$ cat config.mk
export PLATFORM = ihp-sg13g2
export DESIGN_NAME = acumulador_producto
export DESIGN_NICKNAME = d
export VERILOG_FILES = /design/src/rtl/acumulador_producto.sv
export SDC_FILE = /design/constraint.sdc
export NUM_CORES = 1
export LEC_CHECK = 0
export ABC_AREA = 1
export BUFFER_PORTS_ARGS = -buffer_cell sg13g2_buf_2
export CAP_MARGIN = 10
export CORE_ASPECT_RATIO = 0.6
export CORE_MARGIN = 30
export CORE_UTILIZATION = 42
export CTS_CLUSTER_SIZE = 5
export DETAILED_ROUTE_END_ITERATION = 8
export GPL_ROUTABILITY_DRIVEN = 0
export PLACE_DENSITY = 0.76
export SYNTH_ARGS = -nofsm -noshare
export SYNTH_HDL_FRONTEND = slang
export SYNTH_SLANG_ARGS = --single-unit
$ cat constraint.sdc
create_clock -name clk -period 1.25 [get_ports clk]
set_input_delay 0.125 -clock clk [delete_from_list [all_inputs] [get_ports clk]]
set_output_delay 0.125 -clock clk [all_outputs]
set_load 0.1 [all_outputs]
$ cat src/rtl/acumulador_producto.sv
`default_nettype none
// ============================================================================
// Module      : acumulador_producto
// Description : Accumulates N_TERMS signed products from the Booth multiplier
//               into one signed group sum. The sum is offered to the next
//               stage through a valid/ready handshake. A 1-deep holding
//               register absorbs one product that arrives while a finished
//               sum is waiting to be taken.
// Ports       : clk        - clock, rising edge
//               reset      - asynchronous reset, active low
//               resultado  - signed product from the multiplier
//               fin        - multiplier done (rising edge = one product)
//               clear      - synchronous flush of group, hold reg and flags
//               acc_out    - signed group sum
//               acc_valid  - acc_out holds a completed group
//               acc_ready  - consumer accepts acc_out
//               overflow   - signed overflow in the group on acc_out
//               perdido    - sticky: a product was dropped
//               cuenta     - products in the current group
// Options     : define ACUMULADOR_SATURA_EN to saturate on signed overflow
//               instead of wrapping.
// Revision    : 1.0 - initial release
// ============================================================================
module acumulador_producto #(
    parameter int PROD_W  = 6,
    parameter int ACC_W   = 12,
    parameter int N_TERMS = 4
) (
    input  logic                             clk,
    input  logic                             reset,
    input  logic [PROD_W-1:0]                resultado,
    input  logic                             fin,
    input  logic                             clear,
    output logic [ACC_W-1:0]                 acc_out,
    output logic                             acc_valid,
    input  logic                             acc_ready,
    output logic                             overflow,
    output logic                             perdido,
    output logic [$clog2(N_TERMS+1)-1:0]     cuenta
);

    localparam int CNT_W = $clog2(N_TERMS + 1);

    localparam logic [0:0]       c_ACUM    = 1'b0;
    localparam logic [0:0]       c_ENTREGA = 1'b1;
    localparam logic [CNT_W-1:0] c_LAST    = CNT_W'(N_TERMS - 1);
    localparam logic [CNT_W-1:0] c_FULL    = CNT_W'(N_TERMS);
    localparam logic [CNT_W-1:0] c_ONE     = CNT_W'(1);

    logic [0:0]       r_state;
    logic [0:0]       w_state_nxt;
    logic             r_fin_q;
    logic [ACC_W-1:0] r_acc;
    logic             r_ovf;
    logic [CNT_W-1:0] r_cnt;
    logic [ACC_W-1:0] r_hold;
    logic             r_hold_vld;
    logic             r_lost;

    logic             w_ev;
    logic             w_hs;
    logic [ACC_W-1:0] w_p;
    logic [ACC_W:0]   w_add;      // {overflow, sum} for acc + p
    logic [ACC_W:0]   w_hs_add;   // {overflow, sum} for new group on handshake
    logic [CNT_W-1:0] w_hs_cnt;

    // Returns {overflow, sum}. Overflow: operands share a sign, sum differs.
    function automatic logic [ACC_W:0] f_add(input logic [ACC_W-1:0] a,
                                             input logic [ACC_W-1:0] b);
        logic [ACC_W-1:0] s;
        logic             ov;
        s  = a + b;
        ov = (a[ACC_W-1] == b[ACC_W-1]) && (s[ACC_W-1] != a[ACC_W-1]);
`ifdef ACUMULADOR_SATURA_EN
        if (ov) begin
            s = a[ACC_W-1] ? {1'b1, {(ACC_W-1){1'b0}}}
                           : {1'b0, {(ACC_W-1){1'b1}}};
        end
`endif
        return {ov, s};
    endfunction

    generate
        if (ACC_W > PROD_W) begin : g_ext
            assign w_p = {{(ACC_W-PROD_W){resultado[PROD_W-1]}}, resultado};
        end else begin : g_noext
            assign w_p = resultado;
        end
    endgenerate

    // Only the rising edge of fin is a new product; a held fin counts once.
    assign w_ev  = fin & ~r_fin_q;
    assign w_hs  = acc_valid & acc_ready;
    assign w_add = f_add(r_acc, w_p);

    // The next group is seeded with the held product and/or the product
    // arriving in the handshake cycle itself.
    assign w_hs_add = f_add(r_hold_vld ? r_hold : '0, w_ev ? w_p : '0);
    assign w_hs_cnt = {{(CNT_W-1){1'b0}}, r_hold_vld} + {{(CNT_W-1){1'b0}}, w_ev};

    // ---------------------------------------------------------------- FSM
    always_ff @(posedge clk or negedge reset) begin
        if (!reset) begin
            r_state <= c_ACUM;
        end else begin
            r_state <= w_state_nxt;
        end
    end

    always_comb begin
        w_state_nxt = r_state;
        if (clear) begin
            w_state_nxt = c_ACUM;
        end else begin
            case (r_state)
                c_ACUM: begin
                    if (w_ev && (r_cnt == c_LAST)) begin
                        w_state_nxt = c_ENTREGA;
                    end
                end
                c_ENTREGA: begin
                    if (w_hs) begin
                        // With N_TERMS == 2 the seeded group can already be full.
                        w_state_nxt = (w_hs_cnt == c_FULL) ? c_ENTREGA : c_ACUM;
                    end
                end
                default: w_state_nxt = c_ACUM;
            endcase
        end
    end

    always_comb begin
        acc_valid = (r_state == c_ENTREGA);
    end

    // ------------------------------------------------------------ datapath
    always_ff @(posedge clk or negedge reset) begin
        if (!reset) begin
            r_fin_q    <= 1'b0;
            r_acc      <= '0;
            r_ovf      <= 1'b0;
            r_cnt      <= '0;
            r_hold     <= '0;
            r_hold_vld <= 1'b0;
            r_lost     <= 1'b0;
        end else begin
            r_fin_q <= fin;
            if (clear) begin
                r_acc      <= '0;
                r_ovf      <= 1'b0;
                r_cnt      <= '0;
                r_hold_vld <= 1'b0;
                r_lost     <= 1'b0;
            end else if (r_state == c_ACUM) begin
                if (w_ev) begin
                    r_acc <= w_add[ACC_W-1:0];
                    r_ovf <= r_ovf | w_add[ACC_W];
                    r_cnt <= r_cnt + c_ONE;
                end
            end else begin
                if (w_hs) begin
                    r_acc      <= w_hs_add[ACC_W-1:0];
                    r_ovf      <= w_hs_add[ACC_W];
                    r_cnt      <= w_hs_cnt;
                    r_hold_vld <= 1'b0;
                end else if (w_ev) begin
                    if (!r_hold_vld) begin
                        r_hold     <= w_p;
                        r_hold_vld <= 1'b1;
                    end else begin
                        r_lost <= 1'b1;
                    end
                end
            end
        end
    end

    assign acc_out  = r_acc;
    assign overflow = r_ovf;
    assign perdido  = r_lost;
    assign cuenta   = r_cnt;

endmodule
`default_nettype wire

**Yosys cells after proc, flatten, opt, wreduce, memory -nomap -nowiden**

Index checks and enable logic that the tools add are counted.

- Add/sub/neg operators: 4
- Muxes and demuxes: 28
- Eq/ne operators: 8
- Reduce and logical (&&, ||, !) cells: 12
- Bitwise operators: 8

Operator list:

| kind | count |
|---|---|
| 2-to-1 mux 12 bit | 6 |
| adder 12 bit | 2 |
| 2-to-1 mux 1 bit | 17 |
| 2-to-1 mux 3 bit | 4 |
| nonzero test 2 bit | 3 |
| nonzero test 3 bit | 2 |
| NOT 1 bit | 5 |
| AND reduction 5 bit | 1 |
| AND reduction 2 bit | 2 |
| AND reduction 4 bit | 1 |
| adder 3 x 1 -> 3 bit, second input constant | 1 |
| == test 2 x 3 -> 1 bit, second input constant | 1 |
| == test 3 x 2 -> 1 bit, second input constant | 1 |
| logical AND 1 bit | 3 |
| != test 3 x 2 -> 1 bit, second input constant | 1 |
| adder 1 x 1 -> 2 bit | 1 |
| AND 1 bit | 2 |
| == test 1 bit | 2 |
| != test 1 bit | 2 |
| != test 2 bit, second input constant | 1 |
| one-hot mux 1 bit (2 select lines) | 1 |
| OR 1 bit | 1 |

- Flip-flop bits (word level): 26
- Word-level logic and storage cells: 68
- Output and inout port bits: 18
- Bits of input ports: 11

**Depth between registers and ports, before layout**

Gate-level depths: netlist of the first run.

- Word-level depth: 9
- Mapped depth: 16
- Mapped depth without buffers: 16

**Worst setup path after synthesis of the first run**

No wires, ideal clock.

- Kind: flip-flop to flip-flop
- Start point: register r_acc[0] (netlist: acc_out[0])
- End point: register r_ovf (netlist: overflow)
- Cell stages (with the launch flop): 17
- Period minus slack after synthesis: 1.737 ns
- Path buffers: 0
- Setup time: 0.120 ns
- Arrival time: 1.618 ns
- Setup slack: -0.487 ns
- Required time: 1.130 ns
- Path through: dfrbpq_1 nand2_2 o21ai_1 nand2_1 nand2_1 nand2_1 nand3_1 nand4_1 nand2_1 nand3_1 nand2_1 nand3_1 nand2_1 nand2_1 nand3_1 nand2_1 nand2_1

- Longest elaborated chain between the ends: 7

RTL lines:

| element | RTL line | source |
|---|---|---|
| from (decl) | 53 | `logic [ACC_W-1:0] r_acc;` |
| from (signal assigned) | 156 | `r_acc <= w_add[ACC_W-1:0];` |
| from (signal assigned) | 162 | `r_acc <= w_hs_add[ACC_W-1:0];` |
| adder 12 bit | 72 | `s = a + b;` |
| != test 1 bit | 73 | `ov = (a[ACC_W-1] == b[ACC_W-1]) && (s[ACC_W-1] != a[ACC_W-1]);` |
| logical AND 1 bit | 73 |  |
| OR 1 bit | 157 | `r_ovf <= r_ovf \| w_add[ACC_W];` |
| 2-to-1 mux 1 bit | 155 | `if (w_ev) begin` |
| 2-to-1 mux 1 bit | 154 | `end else if (r_state == c_ACUM) begin` |
| 2-to-1 mux 1 bit | 148 | `if (clear) begin` |
| to (signal assigned) | 157 |  |
| to (signal assigned) | 163 | `r_ovf <= w_hs_add[ACC_W];` |
| to (decl) | 54 | `logic r_ovf;` |

No other way between the ends. The select of a mux whose other input is x is not followed.
A chain may end at the register's enable or synchronous reset.

**Final worst setup path of the first run**

- Start point: register r_acc[1] (netlist: acc_out[1])
- End point: register r_acc[10] (netlist: acc_out[10])

- Longest elaborated chain between the ends: 4

RTL lines:

| element | RTL line |
|---|---|
| adder 12 bit | 72 |
| 2-to-1 mux 12 bit | 155 |
| 2-to-1 mux 12 bit | 154 |
| 2-to-1 mux 12 bit | 148 |

No other way between the ends. The select of a mux whose other input is x is not followed.

==> impl_metrics.py, run 1 <==
metrics = {
    "status": {
        "status": "complete, but fails checks",
        "violations": "setup timing",
    },
    "timing": {
        "setup_slack_ns": -0.259,
        "rsz0062_at_grt": "yes",
        "fmax_ghz": 0.663,
        "tns_ns": -2.01,
        "slew_violations": 0,
        "relSlewSlack_pct": 89.9,
        "setup_viol": 10,
        "worst_pin_slew_ns": 0.254,
        "fin_crit_ns": 1.51,
        "post-route-period-util_pct": 121,
        "fin_worst_skew_ns": 0.00368,
        "hold_violations": 0,
        "drv_fanout": 0,
    },
    "route": {
        "antenna_left": 0,
        "wl_per_cell_um": 20.6,
        "drtIter0Drc": 132,
        "drc": 0,
        "dr_wl_metal3_um": 3720,
        "drtPass1Iterations": 4,
        "wl_metal2_um": 3310,
        "wl_metal4_um": 315,
        "viasPerCell": 5.52,
        "vias": 1966,
        "wirelength_um": 7350,
    },
    "global_routing": {
        "grt_pass1_wl_um": 11700,
        "grt_max_degree": 9,
        "grt_pass1_vias": 1971,
        "antenna_found_initial": 0,
        "gr-total-overflow": 0,
        "grtUsageTotal_pct": 4.74,
    },
    "job": {
        "cap_violations": 0,
    },
    "clocking": {
        "cts_root_buf": "buf_4",
        "cts_hold_buf": 0,
        "cts_tree": "done",
        "clock_path_buffers": 2,
        "cts.clk_slew.worst_paths_ns": 0.05,
        "clock_latency_ns": 0.20,
        "cts-htree-levels": 2,
        "cts_made_buffers": 5,
        "clock-sinks": 26,
    },
    "placed_design": {
        "place.detailed.instances": 329,
        "io_buffers": 28,
        "dp_hpwl_um": 5770,
    },
    "power": {
        "finalPower_mw": 2.72,
        "powerDensity_mw_per_mm2": 659,
        "p_leak_nw": 210,
        "vdd_drop_max_v": 0.0116,
    },
    "floorplan": {
        "fp.dieW_um": 172,
        "die_y_um": 127,
        "core_area_mm2": 0.00716,
        "start_util_pct": 44.0,
        "num_rows": 17,
        "ios": 29,
        "die_area_mm2": 0.0218,
        "tap_cells": 0,
    },
    "worst_setup_path": {
        "crit_fanout": 3,
        "r2r_start": "acc_out[1]",
        "critPathRequiredTime_ns": 1.32,
        "r2r_slack_ns": -0.26,
        "critPathLaunchType": "register",
        "rr_worst_depth": 15,
        "arrival_ns": 1.58,
        "crit_type": "register to register",
        "endpoint_kind": "register",
        "startpoint": "acc_out[1]",
    },
    "finish": {
        "areaGrowthSynthToFinish_pct": 30.9,
        "final_cells": 356,
        "mostFrequentLayoutCells": "79 x buf_1, 35 x inv_1, 34 x nand2_1, 34 x buf_2, 24 x o21ai_1",
        "finalNetCount": 366,
        "nFillCells": 411,
        "final_common_cell": "buf_1",
        "antenna_cells": 0,
        "drive_gt1_share_pct": 18.8,
    },
    "yosys": {
        "syn-cell-area_mm2": 0.00315,
        "yosys-top-cells-area": "dfrbpq_1 40%, nand2_1 9.5%, o21ai_1 6.9%",
        "synthCells": 241,
        "synth_warnings": 1,
        "syn_avg_cell_area_um2": 13.1,
        "synth_top_cell_by_area": "dfrbpq_1",
        "synth_top_area_share_pct": 40.5,
        "yosys_register_bits": 26,
        "syn-num-nets": 252,
        "ys_seq_area_share_pct": 40.5,
        "ys_types": 24,
    },
    "worst_hold_path": {
        "hold_depth": 1,
        "hold_start": "fin",
        "min_path_type": "primary input to register",
    },
}
-- metal layers --
metal	global-route usage [%]	share of wire, %
Metal2	10.4	45
Metal3	8.60	51
Metal4	0.103	4.3
Metal5	0	0
-- cells in the mapped netlist --
master / count
nand3b_1: 3
nor2_1: 23
nand2b_1: 6
nor3_1: 1
nand4_1: 1
inv_4: 1
nand3_1: 16
inv_1: 33
a221oi_1: 1
xor2_1: 9
a21o_2: 1
dfrbpq_1: 26
nor2_2: 3
nand2_1: 41
buf_1: 5
nor2b_1: 1
mux2_1: 1
xnor2_1: 7
o21ai_1: 24
a22oi_1: 10
a21oi_1: 20
nand2_2: 5
nor2b_2: 2
a21oi_2: 1
-- cell families (layout without fill, tap and decap cells) --
logic type | Yosys count | after routing | synth area share [%]
simple gates | 102 | 102 | 26.8
buf+inv | 39 | 154 | 7.21
compound gates | 57 | 57 | 17.5
mux | 1 | 1 | 0.577
xor+xnor | 16 | 16 | 7.38
flops | 26 | 26 | 40.5
-- power by group --
group / switching, mW / internal [mW]
Clock: 0.191 / 0.162
Sequential: 0.0586 / 1.27
Combinational: 0.714 / 0.316
Total: 0.964 / 1.75
-- area by class of cell --
cell class	instances	area (µm²)	share of cell area, %
inverter	34	191	4.63
timing repair buffer	112	875	21.2
sequential	26	1280	31.2
clock inverter	2	10.9	0.264
multi-input combinational	176	1680	40.7
clock buffer	6	79.8	1.94
-- critical path: stages, from the launching register on --
cell and delay, ns:
dfrbpq_2 0.20, nor2_2 0.04, o21ai_1 0.15, nand2_1 0.10
nand2_2 0.06, nand2_2 0.05, nand3_1 0.07, buf_1 0.09
nand3_1 0.08, nand2_2 0.05, nand3_1 0.09, nand2_1 0.07
nand3_1 0.10, nand3_1 0.06, nand3b_1 0.09, a21oi_1 0.09
-- flip-flops by register name (all words and copies together), names as in the netlist --
register and count:
acc_out 12, r_fin_q 1, r_hold_vld 1, r_hold 6, perdido 1, acc_valid 1, overflow 1, cuenta 3
-- worst paths after layout --
| path | endpoint |
|---|---|
| max in group asynchronous | r_hold[1] |
| worst min register to register | perdido |
| worst max-delay path | acc_out[10] |
| worst max register to register | acc_out[10] |
| worst min-delay path | r_fin_q |
| min in group asynchronous | acc_out[11] |
-- per-stage QoR --
stage / utilization, % / hold WS [ns] / cell area, µm² / setup WS (ns)
after CTS: 57.4 / 0.0109 / 4110 / -0.225
after global placement: 54.0 / 0.224 / 3870 / -0.183
after global routing: 57.6 / 0.00106 / 4120 / -0.400
after floorplan: - / 0.157 / 3170 / -0.283
after detailed placement: 54.0 / 0.229 / 3870 / -0.249
final: 57.6 / 0.0197 / 4120 / -0.259
-- what timing repair did --
action,in CTS,in global routing
gates cloned,0,0
endpoints found under the setup margin,9,11
pin swaps,5,7
setup buffers,20,3
resized for setup,3,4
(Power assumes the default switching activity.)
==> inputs of run 2 (changes only) <==
--- a/config.mk
+++ b/config.mk
@@ -14,7 +14,6 @@
 export CTS_CLUSTER_SIZE = 5
 export DETAILED_ROUTE_END_ITERATION = 8
 export GPL_ROUTABILITY_DRIVEN = 0
-export PLACE_DENSITY = 0.76
 export SYNTH_ARGS = -nofsm -noshare
 export SYNTH_HDL_FRONTEND = slang
 export SYNTH_SLANG_ARGS = --single-unit
==> run 2 against run 1 <==
Against the previous run:
- the run still ends with setup timing unresolved
- wire length rose by 6.4%
- via count grew 4.1%
- clock power rose by 2%
- global-route usage rose by 0.068 points
- register-to-register slack got worse by 0.02 ns
- combinational power about the same
- critical endpoint unchanged
- critical path type unchanged
- setup slack got worse by 0.021 ns
==> impl_metrics.py, run 2 (synthesis gave the netlist of run 1 again) <==
metrics = {
    "floorplan": {
        "tap_cells": 0,
        "ios": 29,
        "fp.dieW_um": 172,
        "die_area_mm2": 0.0218,
        "start_util_pct": 44.0,
        "core_area_mm2": 0.00716,
        "die_y_um": 127,
        "num_rows": 17,
    },
    "global_routing": {
        "grt_pass1_vias": 2011,
        "grtUsageTotal_pct": 4.81,
        "grt_max_degree": 9,
        "grt_pass1_wl_um": 12100,
        "gr-total-overflow": 0,
        "antenna_found_initial": 0,
    },
    "power": {
        "p_int_mw": 1.76,
        "p_leak_nw": 199,
        "p_seq_share_pct": 48.8,
        "vdd_drop_max_v": 0.00776,
        "powerDensity_mw_per_mm2": 633,
        "finalPower_mw": 2.72,
        "power_frac_clock_pct": 13.2,
        "swShare_pct": 35.4,
        "power_switching_mw": 0.964,
        "power_frac_comb_pct": 38.0,
    },
    "clocking": {
        "clock_path_buffers": 2,
        "cts_made_buffers": 5,
        "cts-htree-levels": 2,
        "cts.clk_slew.worst_paths_ns": 0.05,
        "cts_root_buf": "buf_4",
        "cts_tree": "done",
        "clock_latency_ns": 0.20,
        "clock-sinks": 26,
    },
    "worst_setup_path": {
        "rr_worst_depth": 15,
        "crit_type": "register to register",
        "arrival_ns": 1.60,
        "critPathRequiredTime_ns": 1.32,
        "endpoint_kind": "register",
        "reg2reg_to": "acc_out[10]",
        "crit_fanout": 6,
        "startpoint": "r_fin_q",
        "critPathLaunchType": "register",
        "r2r_start": "r_fin_q",
        "r2r_slack_ns": -0.28,
    },
    "route": {
        "drtIter0Drc": 90,
        "drtPass1Iterations": 4,
        "wl_metal2_um": 3610,
        "wirelength_um": 7820,
        "viasPerCell": 5.39,
        "wl_metal4_um": 358,
        "wl_per_cell_um": 20.6,
        "antenna_left": 0,
        "vias": 2047,
        "drc": 0,
        "dr_wl_metal3_um": 3850,
    },
    "placed_design": {
        "dp_hpwl_um": 5600,
        "place.detailed.instances": 328,
        "io_buffers": 28,
    },
    "timing": {
        "slew_violations": 0,
        "worst_pin_slew_ns": 0.237,
        "fin_crit_ns": 1.53,
        "fmax_ghz": 0.654,
        "fin_worst_skew_ns": 0.00662,
        "setup_slack_ns": -0.280,
        "relSlewSlack_pct": 90.5,
        "rsz0062_at_grt": "yes",
        "setup_viol": 11,
        "hold_violations": 0,
        "post-route-period-util_pct": 122,
        "drv_fanout": 0,
    },
    "finish": {
        "final_common_cell": "buf_1",
        "drive_gt1_share_pct": 19.5,
        "nFillCells": 412,
        "largest_reg_flops": 12,
        "finalNetCount": 390,
        "mostFrequentLayoutCells": "93 x buf_1, 44 x buf_2, 38 x nand2_1",
        "final_cells": 380,
        "areaGrowthSynthToFinish_pct": 36.7,
        "antenna_cells": 0,
    },
    "status": {
        "violations": "setup timing",
        "status": "complete, but fails checks",
    },
    "worst_hold_path": {
        "hold_start": "fin",
        "min_path_type": "primary input to register",
        "hold_depth": 1,
        "whs_endpoint": "r_fin_q",
    },
    "job": {
        "cap_violations": 0,
    },
}
run 2: worst max path at each step:
stage	to	slack (ns)	depth (start not counted)
after global routing	overflow	-0.41	16
after detailed placement	overflow	-0.26	17
after floorplan	overflow	-0.28	16
final	acc_out[10]	-0.28	15
after global placement	acc_out[8]	-0.22	15
after CTS	overflow	-0.22	16
run 2: timing repair:
action / CTS / global route
hold buffers: 0 / 0
endpoints found under the setup margin: 9 / 12
resized for setup: 3 / 10
setup buffers: 47 / 6
pin swaps: 4 / 8
run 2: per-layer routing:
layer	track usage (%)	share of wire [%]	up-vias
Metal5	0	0	-
Metal4	0	4.6	0
Metal3	8.70	49	68
Metal2	10.7	46	895
Metal1	-	-	1084
run 2: cell type report:
class | count | area, µm² | area share, %
multi-input combinational | 176 | 1670 | 38.8
clock buffer | 6 | 79.8 | 1.86
timing repair buffer | 136 | 1070 | 24.8
clock inverter | 2 | 10.9 | 0.253
sequential | 26 | 1280 | 29.9
inverter | 34 | 191 | 4.43
run 2: metrics by stage:
step           util [%]  TNS (ns)  instance area, µm²  setup slack [ns]  hold WS [ns]
3_5_place_dp       54.0     -1.89                3860            -0.255         0.228
2_1_floorplan         -     -1.18                3170            -0.283         0.157
6_report           60.1     -2.49                4300            -0.280        0.0235
3_3_place_gp       54.0     -1.73                3860            -0.216         0.224
5_1_grt            60.1     -4.02                4300            -0.411       0.00616
4_1_cts            60.1     -1.93                4300            -0.224        0.0157
run 2: worst max-delay path, stage by stage (launching register included):
cell and delay, ns:
dfrbpq_1 0.18, nor2b_2 0.11, inv_4 0.05, nor2_2 0.06
nand3_1 0.13, nor2_2 0.10, nor2b_2 0.06, nor2_2 0.06
a21o_2 0.09, nand2_2 0.05, nand2_2 0.04, nand2_2 0.06
nand3_1 0.07, nand2_2 0.06, a21oi_2 0.17, a21oi_1 0.12
run 2: power by group through the flow:
| stage | Clock, mW | Sequential (mW) | Combinational, mW |
|---|---|---|---|
| global placement | 0 | 1.34 | 0.945 |
| finish | 0.359 | 1.33 | 1.03 |
| floorplan | 0 | 1.70 | 0.321 |
| detailed placement | 0 | 1.35 | 0.951 |
| global route | 0.394 | 1.34 | 1.11 |
| CTS | 0.371 | 1.33 | 1.02 |
==> inputs of run 3 (changes only) <==
--- a/config.mk
+++ b/config.mk
@@ -5,7 +5,6 @@
 export SDC_FILE = /design/constraint.sdc
 export NUM_CORES = 1
 export LEC_CHECK = 0
-export ABC_AREA = 1
 export BUFFER_PORTS_ARGS = -buffer_cell sg13g2_buf_2
 export CAP_MARGIN = 10
 export CORE_ASPECT_RATIO = 0.6
==> run 3 against run 2 <==
Against the previous run:
- the flow still finishes with violations (setup timing)
- setup slack improved by 0.17 ns
- cell count decreased by 2.4%
- final area grew 8.1%
- die area is 14% higher
==> impl_metrics.py, run 3 <==
metrics = {
    "status": {
        "status": "complete, but fails checks",
        "violations": "setup timing",
    },
    "route": {
        "drtPass1Iterations": 4,
        "wl_metal2_um": 4200,
        "wirelength_um": 9550,
        "antenna_left": 0,
        "vias": 2336,
        "drtIter0Drc": 79,
        "wl_metal4_um": 238,
        "drc": 0,
        "dr_wl_metal3_um": 5110,
        "viasPerCell": 6.30,
        "wl_per_cell_um": 25.7,
    },
    "placed_design": {
        "dp_hpwl_um": 7510,
        "io_buffers": 28,
        "place_ws_ns": -0.0813,
        "place.detailed.instances": 350,
    },
    "floorplan": {
        "die_area_mm2": 0.0249,
        "fp.dieW_um": 185,
        "die_y_um": 135,
        "start_util_pct": 43.9,
        "ios": 29,
        "core_area_mm2": 0.00889,
        "num_rows": 19,
        "tap_cells": 0,
    },
    "yosys": {
        "synth_top_cell_by_area": "dfrbpq_1",
        "synth_warnings": 1,
        "ys.flop_type": "dfrbpq_1",
        "syn-cell-area_mm2": 0.00391,
        "yosysMostFrequentCell": "nand2_1",
        "yosys_register_bits": 26,
        "syn_avg_cell_area_um2": 13.9,
        "synth_common_cells": "39 x nand2_1, 31 x o21ai_1, 26 x a21oi_1, 26 x dfrbpq_1, 17 x nor2_1",
        "synthCells": 281,
        "synth_top_area_share_pct": 32.6,
        "ys_types": 34,
        "ys_seq_area_share_pct": 32.6,
        "syn-num-nets": 292,
        "yosys-top-cells-area": "dfrbpq_1 33%, nand2_1 7.2%, o21ai_1 7.2%",
    },
    "finish": {
        "finalNetCount": 381,
        "final_common_cell": "buf_1",
        "areaGrowthSynthToFinish_pct": 18.9,
        "largest_reg_flops": 12,
        "mostFrequentLayoutCells": "55 x buf_1, 43 x buf_2, 39 x nand2_1",
        "drive_gt1_share_pct": 20.2,
        "final_cells": 371,
        "nFillCells": 549,
        "antenna_cells": 0,
    },
    "global_routing": {
        "grt_pass1_wl_um": 14700,
        "grt_max_degree": 9,
        "gr-total-overflow": 0,
        "grt_pass1_vias": 2381,
        "antenna_found_initial": 0,
        "grtUsageTotal_pct": 5.09,
    },
    "timing": {
        "rsz0062_at_grt": "yes",
        "relSlewSlack_pct": 85.7,
        "hold_violations": 0,
        "worst_pin_slew_ns": 0.359,
        "fin_worst_skew_ns": 0.00791,
        "fmax_ghz": 0.737,
        "setup_slack_ns": -0.107,
        "fin_crit_ns": 1.36,
        "post-route-period-util_pct": 109,
        "drv_fanout": 0,
        "slew_violations": 0,
        "setup_viol": 9,
        "whs_ns": 0.0162,
    },
    "power": {
        "powerDensity_mw_per_mm2": 533,
        "vdd_drop_max_v": 0.0137,
        "p_leak_nw": 283,
    },
    "worst_setup_path": {
        "critPathLaunchType": "register",
        "crit_buf_inv": 2,
        "endpoint_kind": "register",
        "arrival_ns": 1.43,
        "path_cells": "a21o_2 -> and3_1 -> a221oi_1 -> buf_2 -> nor2_2 -> buf_2 -> nand4_1 -> nand4_1 -> nand3b_1",
        "crit_type": "register to register",
        "critPathRequiredTime_ns": 1.32,
        "crit_fanout": 6,
        "critPathMaxStageDelay_ns": 0.20,
        "critPathTopFamily": "simple AND/OR/NAND/NOR gates",
        "critical-path-slowest-cell": "dfrbpq_2",
    },
    "clocking": {
        "cts_tree": "done",
        "clock-sinks": 26,
        "clock_latency_ns": 0.20,
        "clock_path_buffers": 2,
        "cts_made_buffers": 5,
        "cts_root_buf": "buf_4",
        "cts_hold_buf": 0,
        "cts.clk_slew.worst_paths_ns": 0.06,
        "cts-htree-levels": 2,
    },
    "worst_hold_path": {
        "min_path_type": "primary input to register",
    },
    "job": {
        "cap_violations": 0,
    },
}
## run 3: cell types whose count changed in the layout (fill, tap and decap cells not counted), sizes merged, moves of 5 or more
| cell | before | now |
|---|---|---|
| a21o | 1 | 11 |
| a21oi | 21 | 26 |
| a221oi | 1 | 6 |
| and2 | 0 | 5 |
| and3 | 0 | 7 |
| buf | 142 | 105 |
| inv | 36 | 10 |
| mux2 | 1 | 14 |
| nand2 | 46 | 39 |
| nand4 | 1 | 8 |
| nor2 | 26 | 18 |
| o21ai | 24 | 31 |
| or2 | 0 | 8 |
| xor2 | 9 | 4 |
## run 3: cell type report
class                   instances  area, µm²  share of cell area [%]
clock buffers                   6       79.8                    1.72
clock inverters                 2       10.9                   0.234
inverters                       8       49.0                    1.05
multi-input cells             230       2400                    51.6
flip-flops and latches         26       1290                    27.8
repair buffers                 99        820                    17.6
## run 3: cell families (layout without fill, tap and decap cells)
kind of cell / count (synthesis) / in the layout / synth area share (%)
XOR/XNOR: 10 / 10 / 3.71
flip-flops: 26 / 26 / 32.6
AO/OA/AOI/OAI: 81 / 81 / 21.0
AND/OR/NAND/NOR: 125 / 125 / 29.0
multiplexers: 14 / 14 / 6.55
buffers and inverters: 25 / 115 / 7.10
## run 3: routing by layer
| metal | vias to the layer above | track usage [%] | part of all wire (%) |
|---|---|---|---|
| Metal1 | 1206 | - | - |
| Metal2 | 1078 | 10.2 | 44 |
| Metal3 | 52 | 10.1 | 53 |
| Metal4 | 0 | 0.0181 | 2.5 |
| Metal5 | - | 0 | 0 |
## run 3: where the power goes
| group | internal, mW | switching [mW] | total, mW |
|---|---|---|---|
| registers | 1.24 | 0.0648 | 1.30 |
| clock network | 0.162 | 0.205 | 0.368 |
| logic | 0.270 | 0.539 | 0.809 |
| total | 1.67 | 0.809 | 2.48 |
## run 3: worst register-to-register path, stage by stage, from the launching register on
cell and delay [ns]:
dfrbpq_2 0.20, a21o_2 0.12, and3_1 0.12, a221oi_1 0.05
buf_2 0.11, nor2_2 0.14, buf_2 0.14, nand4_1 0.18
nand4_1 0.09, nand3b_1 0.09
## run 3: path summary, 6_finish.rpt
path | start | end | slack (ns) | cells after the start
setup / recovery | acc_out[0] | acc_out[10] | -0.11 | 9
hold / removal | fin | r_fin_q | 0.02 | 1
setup reg to reg | acc_out[0] | acc_out[10] | -0.11 | 9
hold reg to reg | overflow | overflow | 0.29 | 2
max in group asynchronous | reset | acc_out[2] | 0.76 | 2
min in group asynchronous | reset | acc_out[4] | 0.17 | 1
## run 3: what timing repair did
item                                    4_1_cts  5_1_grt
resized for setup                             5        7
endpoints found under the setup margin        9       10
setup buffers                                13        1
pin swaps                                    13       19
## run 3: metrics by stage
stage	setup TNS, ns	total power [mW]	instance area (µm²)	utilization, %
after floorplan	-0.880	1.89	3960	-
after global placement	-0.375	2.07	4420	49.7
after detailed placement	-0.472	2.08	4420	49.7
after CTS	-0.144	2.47	4620	51.9
after global routing	-1.17	2.58	4650	52.3
final	-0.541	2.48	4650	52.3
